--- src/rtl/display_word_scanner_if.sv ---
// Synchronous read port between the display scanner (master) and pixel memory (slave).
interface display_word_scanner_if #(
  parameter int unsigned ADDR_W = 8
);
  logic              mem_rd_en;
  logic [ADDR_W-1:0] mem_addr;
  logic [31:0]       mem_rdata;

  modport master (output mem_rd_en, output mem_addr, input  mem_rdata);
  modport slave  (input  mem_rd_en, input  mem_addr, output mem_rdata);
endinterface

--- src/rtl/display_word_scanner.sv ---
// Walks a window of pixel-memory words and holds each on the 32-bit hex display bus
// for a fixed dwell, with halt freeze and manual single-step.
module display_word_scanner #(
  parameter int unsigned NUM_WORDS    = 16,
  parameter int unsigned ADDR_W       = 8,
  parameter int unsigned BASE_ADDR    = 0,
  parameter int unsigned DWELL_CYCLES = 50_000_000,
  localparam int unsigned IW = (NUM_WORDS > 1) ? $clog2(NUM_WORDS) : 1
) (
  input  logic                          clk,
  input  logic                          reset,
  input  logic                          halt,
  input  logic                          step,
  display_word_scanner_if.master        mem,
  output logic [31:0]                   display_word,
  output logic                          word_valid,
  output logic [IW-1:0]                 word_index
);

  localparam int unsigned CW = (DWELL_CYCLES > 1) ? $clog2(DWELL_CYCLES) : 1;
  localparam logic [CW-1:0] DWELL_LAST = CW'(DWELL_CYCLES - 1);
  localparam logic [IW-1:0] IDX_LAST   = IW'(NUM_WORDS - 1);

  typedef enum logic [1:0] {
    FETCH,
    WAIT_DATA,
    HOLD
  } state_t;

  state_t        state;
  state_t        state_next;
  logic [IW-1:0] idx;
  logic [CW-1:0] dwell_cnt;
  logic          rd_en;
  logic          advance;

  always_ff @(posedge clk) begin
    if (reset) begin
      state <= FETCH;
    end else begin
      state <= state_next;
    end
  end

  // step and dwell expiry share one advance, so a coincidence moves by a single word.
  always_comb begin
    state_next = state;
    rd_en      = 1'b0;
    advance    = 1'b0;
    case (state)
      FETCH: begin
        rd_en      = 1'b1;
        state_next = WAIT_DATA;
      end
      WAIT_DATA: begin
        state_next = HOLD;
      end
      HOLD: begin
        if (step || (!halt && (dwell_cnt == DWELL_LAST))) begin
          advance    = 1'b1;
          state_next = FETCH;
        end
      end
      default: begin
        state_next = FETCH;
      end
    endcase
  end

  // The FETCH strobe is combinational so it appears in the first cycle after reset;
  // gating with reset keeps the bus quiet while reset is held.
  assign mem.mem_rd_en = rd_en && !reset;
  assign mem.mem_addr  = mem.mem_rd_en ? (ADDR_W'(BASE_ADDR) + ADDR_W'(idx)) : '0;

  always_ff @(posedge clk) begin
    if (reset) begin
      idx          <= '0;
      dwell_cnt    <= '0;
      display_word <= '0;
      word_valid   <= 1'b0;
      word_index   <= '0;
    end else begin
      case (state)
        WAIT_DATA: begin
          display_word <= mem.mem_rdata;
          word_index   <= idx;
          word_valid   <= 1'b1;
          dwell_cnt    <= '0;
        end
        HOLD: begin
          if (advance) begin
            idx <= (idx == IDX_LAST) ? '0 : idx + IW'(1);
          end else if (!halt && (dwell_cnt != DWELL_LAST)) begin
            dwell_cnt <= dwell_cnt + CW'(1);
          end
        end
        default: begin
        end
      endcase
    end
  end

endmodule
--- src/flat_wrapper.sv ---
// flat-port wrapper written by rule: the top's interface ports become plain ports
module display_word_scanner_flat 
#(
  parameter int unsigned NUM_WORDS    = 16,
  parameter int unsigned ADDR_W       = 8,
  parameter int unsigned BASE_ADDR    = 0,
  parameter int unsigned DWELL_CYCLES = 50_000_000,
  localparam int unsigned IW = (NUM_WORDS > 1) ? $clog2(NUM_WORDS) : 1
)
  (clk, reset, halt, step, display_word, word_valid, word_index, mem_mem_rd_en, mem_mem_addr, mem_mem_rdata);
  display_word_scanner_if #(.ADDR_W(ADDR_W)) mem_i ();
  input  logic clk;
  input  logic reset;
  input  logic halt;
  input  logic step;
  output logic [31:0] display_word;
  output logic word_valid;
  output logic [IW-1:0] word_index;
  output wire logic [$bits(mem_i.mem_rd_en)-1:0] mem_mem_rd_en;
  output wire logic [$bits(mem_i.mem_addr)-1:0] mem_mem_addr;
  input wire logic [$bits(mem_i.mem_rdata)-1:0] mem_mem_rdata;
  assign mem_mem_rd_en = mem_i.mem_rd_en;
  assign mem_mem_addr = mem_i.mem_addr;
  assign mem_i.mem_rdata = mem_mem_rdata;
  display_word_scanner #(.NUM_WORDS(NUM_WORDS), .ADDR_W(ADDR_W), .BASE_ADDR(BASE_ADDR), .DWELL_CYCLES(DWELL_CYCLES)) u_core (.clk(clk), .reset(reset), .halt(halt), .step(step), .mem(mem_i), .display_word(display_word), .word_valid(word_valid), .word_index(word_index));
endmodule
--- config.mk ---
export PLATFORM = ihp-sg13g2
export DESIGN_NAME = display_word_scanner_flat
export DESIGN_NICKNAME = d
export VERILOG_FILES = /design/src/rtl/display_word_scanner_if.sv /design/src/rtl/display_word_scanner.sv /design/src/flat_wrapper.sv
export SDC_FILE = /design/constraint.sdc
export NUM_CORES = 1
export LEC_CHECK = 0
export BUFFER_PORTS_ARGS = -buffer_cell sg13g2_buf_2
export CAP_MARGIN = 25
export CORE_ASPECT_RATIO = 0.6
export CORE_MARGIN = 20
export CORE_UTILIZATION = 37
export DETAILED_ROUTE_END_ITERATION = 10
export GPL_TIMING_DRIVEN = 0
export PLACE_DENSITY_LB_ADDON = 0.08
export SKIP_LAST_GASP = 1
export SYNTH_ARGS = -nofsm -noshare
export SYNTH_HDL_FRONTEND = slang
export SYNTH_SLANG_ARGS = --single-unit
--- constraint.sdc ---
create_clock -name clk -period 1.6 [get_ports clk]
set_clock_uncertainty 0.15 [all_clocks]
set_input_delay 0.08 -clock clk [delete_from_list [all_inputs] [get_ports clk]]
set_output_delay 0.08 -clock clk [all_outputs]
set_load 0.005 [all_outputs]
---- Word level (Yosys, flattened, before mapping) ----
Index checks and enable logic that the tools add are counted.
word-level totals
  register bits ........................... 69
  input port bits ......................... 36
  output and inout bits ................... 46
  word-level logic and storage cells ...... 36
cells by class
  add/subtract/negate cells ............... 2
  equal/unequal tests ..................... 8
  mux-type cells .......................... 10
  reduce and logical (&&, ||, !) cells .... 10
operators with widths
  cell                                                                      count
  26-bit 2-to-1 mux                                                         2
  26-bit one-hot mux with 2 select lines                                    1
  26-bit by 1-bit adder with 26-bit output (second input constant)          1
  26-bit == test (second input constant)                                    1
  26-bit inequality test (second input constant)                            1
  4-bit 2-to-1 mux                                                          2
  2-bit one-hot mux with 3 select lines                                     1
  4-bit by 1-bit adder with 4-bit output (second input constant)            1
  4-bit == test (second input constant)                                     1
  2-bit by 1-bit inequality test with 1-bit output (second input constant)  2
  1-bit logical AND                                                         3
  1-bit 2-to-1 mux                                                          3
  3-bit AND reduction                                                       1
  2-bit by 1-bit == test with 1-bit output (second input constant)          1
  2-bit == test (second input constant)                                     1
  1-bit logical NOT                                                         2
  2-bit logical NOT                                                         1
  2-bit 2-to-1 mux                                                          1
  2-bit inequality test (second input constant)                             1
  2-bit AND reduction                                                       1
  2-bit nonzero test                                                        1
  1-bit logical OR                                                          1

---- Depth between registers and ports, before layout ----
Gate-level depths: netlist of run 1.
  depth in word-level cells ............... 7
  mapped depth ............................ 8
  depth with buffers taken out ............ 5

---- Worst setup path before layout of run 1 ----
No wires, ideal clock.
  path kind ............................... flip-flop to flip-flop
  start point ............................. register u_core.dwell_cnt[1]
  end point ............................... register u_core.dwell_cnt[25]
  setup time .............................. 122 ps
  arrival time ............................ 1262 ps
  required time ........................... 1328 ps
  slack ................................... 66 ps
  cell stages (with the launch flop) ...... 6
  path buffers ............................ 0
  clock period less this slack ............ 1534 ps
  cell sequence ........................... dfrbpq_1 -> nand3_1 -> nor4_2 -> nand3_1 -> nor4_2 -> mux2_1
between the ends
  cells in the longest elaborated chain, start to end .. 7
RTL lines
  element                                                                           RTL line                    text
  from (decl)                                                                       display_word_scanner.sv:33  logic [CW-1:0] dwell_cnt;
  from (signal assigned)                                                            display_word_scanner.sv:94  dwell_cnt <= dwell_cnt + CW'(1);
  branches (longest 7 deep; another with 26-bit by 1-bit adder with 26-bit output)  -
Several ways; the timed one is not identified. The select of a mux whose other input is x is not followed.
A chain may end at the register's enable or synchronous reset.

---- Final worst setup path of run 1 ----
  start point ............................. register u_core.dwell_cnt[5]
  end point ............................... register u_core.dwell_cnt[16]
Same word-level chain as after synthesis.

==> flow_summary.ini, run 1 <==
[pwr]
p_per_area_mw_per_mm2 = 520.0
ir_drop_uv = 7868
p_leak_nw = 511.1
power.total_w = 0.004921

[hold_path]
worstHoldPathType = input port to register

[sta]
timing_hold_violations_final = 0
grt_setup_unrepaired = yes
min_period_ps = 1610
timing.slew.headroom_pct = 87.10
fanout_violations = 1
fin_ws_ps = -10.41
fmax_ghz = 0.6210
slew_violations = 0
worst_pin_slew_ps = 323.4
post-route-period-util_pct = 100.7
finalSetupViolCount = 1

[global_routing]
antenna_found_initial = 0
grt_pass1_wl_um = 24240
grt_pass1_vias = 3739
grt_usage_pct = 7.196
grt_max_degree = 17
grt_overflow = 0

[setup_path]
endpoint_kind = register
start_kind = register
cp.required_ps = 1620
cp_data_arrival_time_ps = 1630
crit_path_max_fanout = 4
reg2reg_slack_ps = -10
critPathKind = register to register

[placement]
dp_hpwl_um = 11560
dpl.cell_count = 577
port-buffer-count = 76
post-place-ws_ps = -330.8
placed_area_mm2 = 0.007853
globalplace.congestion = 0.5130

[die]
rows = 26
core_area_mm2 = 0.01675
die_h_um = 142.5
die-width_um = 210.9
die_area_mm2 = 0.03005
initial_core_util_pct = 38.70
io_pins = 82
n_tap_cell = 0

[layout]
seq_area_mm2 = 0.003393
drive_gt1_share_pct = 19.82
n_fill_cell = 946
multi_input_area_mm2 = 0.002858
area_growth_pct = 46.02
n_antenna_cell = 0
final_common_cell = buf_2
fin_cells = 656
utilization_pct = 56.51
final_cell_mix = 86 x buf_2, 82 x nand2_1, 69 x tiehi
final_area_mm2 = 0.009464
nets = 683

[synthesis]
netlist_instances = 407
netlist_area_mm2 = 0.006481
synth_warnings = 1
synth-seq-cells = 69
ys_seq_area_share_pct = 52.16
synth_mux_area_share_pct = 3.919
synth_xor_area_share_pct = 0
synth_simple_gate_area_share_pct = 29.45
yosys.cell_types.count = 25
synth_comb_area_leader = simple AND/OR/NAND/NOR gates
synthFlopType = dfrbpq_1
syn_avg_cell_area_um2 = 15.92
synth_compound_area_share_pct = 10.05

[clock_network]
clock-sinks = 69
cts_made_buffers = 17
tritoncts = done
clockBufferDepth = 2
clk_pin_slew_worst_paths_ps = 30
htreeDepth = 4
cts_root_buffer = buf_8
clock_latency_ps = 300

[detailed_routing]
routed_wl_um = 15280
drc_errors = 0
routed-wl-metal3_um = 7371
antenna_left = 0
first_pass_iters = 4
wirelength_metal2_um = 7636
wl_metal4_um = 273
drt_iter0_drc = 179
wl_per_cell_um = 23.29
avgViaCountPerCell = 5.296
vias = 3474

[status]
status = complete, but fails checks
violations = max-fanout violations, negative setup slack

[run]
timing.max_cap.violations = 0
-- final timing paths --
| check | from | depth (start not counted) | endpoint |
|---|---|---|---|
| setup / recovery | u_core.dwell_cnt[5] | 8 | u_core.dwell_cnt[16] |
| hold / removal | halt | 5 | u_core.dwell_cnt[25] |
| setup reg to reg | u_core.dwell_cnt[5] | 8 | u_core.dwell_cnt[16] |
| hold reg to reg | u_core.display_word[17] | 2 | u_core.display_word[17] |
-- report_power, final --
| group | internal, W | switching (W) |
|---|---|---|
| registers | 0.00242 | 0.0000224 |
| clock network | 0.00151 | 0.000630 |
| logic | 0.000154 | 0.000180 |
-- critical path, stage by stage, from the launching register on --
cell and delay (ps):
dfrbpq_2 200, nand4_1 180, buf_2 130, nor4_2 170
buf_2 140, buf_2 80, nand4_1 180, or3_1 200
a21oi_2 70
-- cells by family (layout without fill, tap and decap cells) --
| group | Yosys count | after routing |
|---|---|---|
| compound gates | 71 | 71 |
| buf+inv | 39 | 217 |
| flops | 69 | 69 |
| mux | 14 | 14 |
| other cells | 2 | 73 |
| simple gates | 212 | 212 |
-- flip-flops by register name, indices dropped and copies added (netlist names) --
name and cells:
u_core.word_index 4, u_core.display_word 32, u_core.dwell_cnt 26, u_core.word_valid 1, u_core.state 2, u_core.idx 4
-- metal layers --
| metal | global-route usage, % | share of wire, % | vias up |
|---|---|---|---|
| Metal1 | - | - | 1865 |
| Metal2 | 16.68 | 50 | 1557 |
| Metal3 | 12.60 | 48 | 52 |
| Metal5 | 0 | 0 | - |
| Metal4 | 0 | 1.8 | 0 |
-- cell type report --
class / instances / share of cell area, %
Multi-Input combinational cell: 297 / 30.20
Inverter: 8 / 0.4601
Clock buffer: 17 / 7.918
Sequential cell: 69 / 35.85
Timing Repair Buffer: 151 / 16.93
Tie cell: 73 / 5.598
Clock inverter: 11 / 0.6327
Buffer: 30 / 2.416
-- synthesized netlist by cell type (3+ instances only) --
master,number,share of area [%]
nand2_1,83,9.3
dfrbpq_1,69,52
a21oi_1,54,7.6
buf_1,29,3.2
nor2_1,23,2.6
and2_1,20,2.8
nand4_1,19,3.2
nand3_1,17,2.4
o21ai_1,15,2.1
mux2_1,14,3.9
or3_1,13,2.5
nor3_1,12,1.7
inv_1,8,0.67
nor2b_1,8,1.1
nor4_2,4,1.3
and4_1,3,0.67
or4_1,3,0.67
-- stage by stage --
stage	TNS [ps]	hold slack, ps
final	-10.41	66.48
after floorplan	0	35.76
after CTS	0	42.35
after global placement	-2650	101.3
after detailed placement	-4491	104.4
after global routing	-1082	69.04
-- timing repair --
action | 4_1_cts | 5_1_grt
hold buffers | 34 | 0
pin swaps | 8 | 9
endpoints found under the hold margin | 34 | 0
gates resized for setup | 10 | 21
setup buffers | 12 | 6
endpoints found under the setup margin | 23 | 28
Note: power is estimated with default switching activity, not from simulation.
==> run 2: changes to the inputs <==
- CORE_ASPECT_RATIO: 0.6 -> 2
==> run 2 against run 1 <==
  * The run ends with max-fanout violations unresolved
  * Worst hold slack improved by 4.5 ps
  * Global-route usage grew 0.058 points
  * Via count grew 2.3%
  * Register-to-register slack better by 50 ps
  * Fmax rose by 3.1%
  * Combinational power about the same
  * Utilization shrank 0.079 points
  * Critical path depth unchanged
  * Sequential share of layout area fell by 0.19 points
  * Sequential power barely moved
  * Critical endpoint is now u_core.dwell_cnt[23]
==> flow_summary.ini, run 2 (synthesis results as in run 1) <==
[setup_path]
cp.required_ps = 1620
endpoint_kind = register
cpMaxStageDelayCell = mux2_1
cp_top_family = simple AND/OR/NAND/NOR gates
critPathKind = register to register
critPathBufInv = 3
path_cells = nand4_1 -> buf_4 -> nor4_2 -> buf_2 -> nand3_1 -> buf_4 -> nor4_2 -> mux2_1
crit_path_max_fanout = 3
cp_data_arrival_time_ps = 1590
cp_slowest_stage_delay_ps = 200
start_kind = register

[global_routing]
grt_pass1_vias = 3408
grt_pass1_wl_um = 23780
grt_max_degree = 17
antenna_found_initial = 0
grt_overflow = 0
grt_usage_pct = 7.253

[die]
rows = 48
initial_core_util_pct = 38.36
die-width_um = 133.6
die_h_um = 227.2
n_tap_cell = 0
die_area_mm2 = 0.03035
core_area_mm2 = 0.01690
io_pins = 82

[clock_network]
cts_root_buffer = buf_8
clockBufferDepth = 2
cts_made_buffers = 17
clock_latency_ps = 290
htreeDepth = 4
clk_pin_slew_worst_paths_ps = 30
clock-sinks = 69
tritoncts = done

[pwr]
ir_drop_uv = 6234
p_seq_share_pct = 49.5
internal_power_w = 0.004088
p_sw_share_pct = 17.06
p_sw_w = 0.0008407
p_leak_nw = 516.5
p_clk_share_pct = 43.7
combPwrFrac_pct = 6.8
p_per_area_mw_per_mm2 = 517.0
power.total_w = 0.004929

[layout]
largestRegisters = u_core.display_word x32, u_core.dwell_cnt x26
drive_gt1_share_pct = 19.55
nets = 692
top_register = u_core.display_word
n_antenna_cell = 0
n_fill_cell = 957
final_common_cell = buf_2
area_growth_pct = 47.12
final_cell_mix = 84 x buf_2, 83 x nand2_1, 69 x tiehi
largest_register_ffs = 32
final_area_mm2 = 0.009535

[sta]
holdWs_ps = 71.00
timing.slew.headroom_pct = 86.74
grt_setup_unrepaired = yes
fin_ws_ps = 38.00
finalSetupViolCount = 0
post-route-period-util_pct = 97.63
slew_violations = 0
worst_pin_slew_ps = 332.6
fanout_violations = 1
timing_hold_violations_final = 0
min_period_ps = 1562
fmax_ghz = 0.6402

[hold_path]
worstHoldPathType = input port to register

[detailed_routing]
antenna_left = 0
drc_errors = 0
wl_per_cell_um = 23.65
first_pass_iters = 4
drt_iter0_drc = 150
routed_wl_um = 15730
vias = 3553
avgViaCountPerCell = 5.343

[status]
violations = max-fanout violations
status = complete, but fails checks

[placement]
post-place-ws_ps = -348.2
globalplace.congestion = 0.5416
port-buffer-count = 76
dp_hpwl_um = 12140
placed_area_mm2 = 0.007853

[run]
timing.max_cap.violations = 0
==> run 2: cell types whose count changed in the layout (fill, tap and decap cells not counted), moves of 2 or more <==
cell,change
buf_2,-2
buf_4,+2
buf_1,+9
a21oi_1,+2
dfrbpq_2,+4
a21oi_2,-2
dfrbpq_1,-4
==> run 2: per-layer routing <==
metal   wire (µm)  GRT usage, %  vias to the layer above
Metal5          0             0                        -
Metal4        853             0                        0
Metal3       5732         8.887                       78
Metal2       9139         21.74                     1581
Metal1          -             -                     1894
==> run 2: cell type report <==
cell class                 count  area, µm²  area share, %
sequential                    69       3400          35.66
multi-input combinational    297       2845          29.84
timing repair buffer         160       1678          17.60
clock buffer                  17      749.3          7.859
tie                           73      529.8          5.557
buffer                        30      228.6          2.398
clock inverter                11      59.88         0.6280
inverter                       8      43.55         0.4567
==> run 2: worst paths after layout <==
| check | from | end | slack [ps] | cells past startpoint |
|---|---|---|---|---|
| worst min-delay path | halt | u_core.dwell_cnt[25] | 70 | 5 |
| worst min register to register | u_core.display_word[16] | u_core.display_word[16] | 150 | 2 |
| worst max-delay path | u_core.dwell_cnt[6] | u_core.dwell_cnt[23] | 40 | 8 |
| worst max register to register | u_core.dwell_cnt[6] | u_core.dwell_cnt[23] | 40 | 8 |
==> run 2: stage by stage <==
stage / utilization [%] / setup TNS, ps / instances
4_1_cts: 55.32 / 0 / 652
3_5_place_dp: 46.48 / -4640 / 577
3_3_place_gp: 45.49 / -2739 / 554
6_report: 56.43 / 0 / 665
2_1_floorplan: - / 0 / 478
5_1_grt: 56.43 / -96.65 / 665
==> run 2: repair_timing <==
action                                  in CTS  in global routing
resized for setup                            6                 26
setup buffers                               14                 13
pin swaps                                    8                 11
hold buffers                                34                  0
endpoints found under the hold margin       34                  0
endpoints found under the setup margin      26                 29
==> run 2: worst register-to-register path, stage by stage (launching register included) <==
cell and delay [ps]:
dfrbpq_2 190, nand4_1 120, buf_4 110, nor4_2 170, buf_2 130, nand3_1 120, buf_4 120, nor4_2 140
mux2_1 200
==> run 2: power by group through the flow <==
stage / registers, W / clock network, W / logic, W
final: 0.00244 / 0.00215 / 0.000336
after detailed placement: 0.00246 / 0 / 0.000283
after global placement: 0.00246 / 0 / 0.000258
after floorplan: 0.00246 / 0 / 0.000133
after CTS: 0.00244 / 0.00219 / 0.000336
after global routing: 0.00244 / 0.00227 / 0.000377
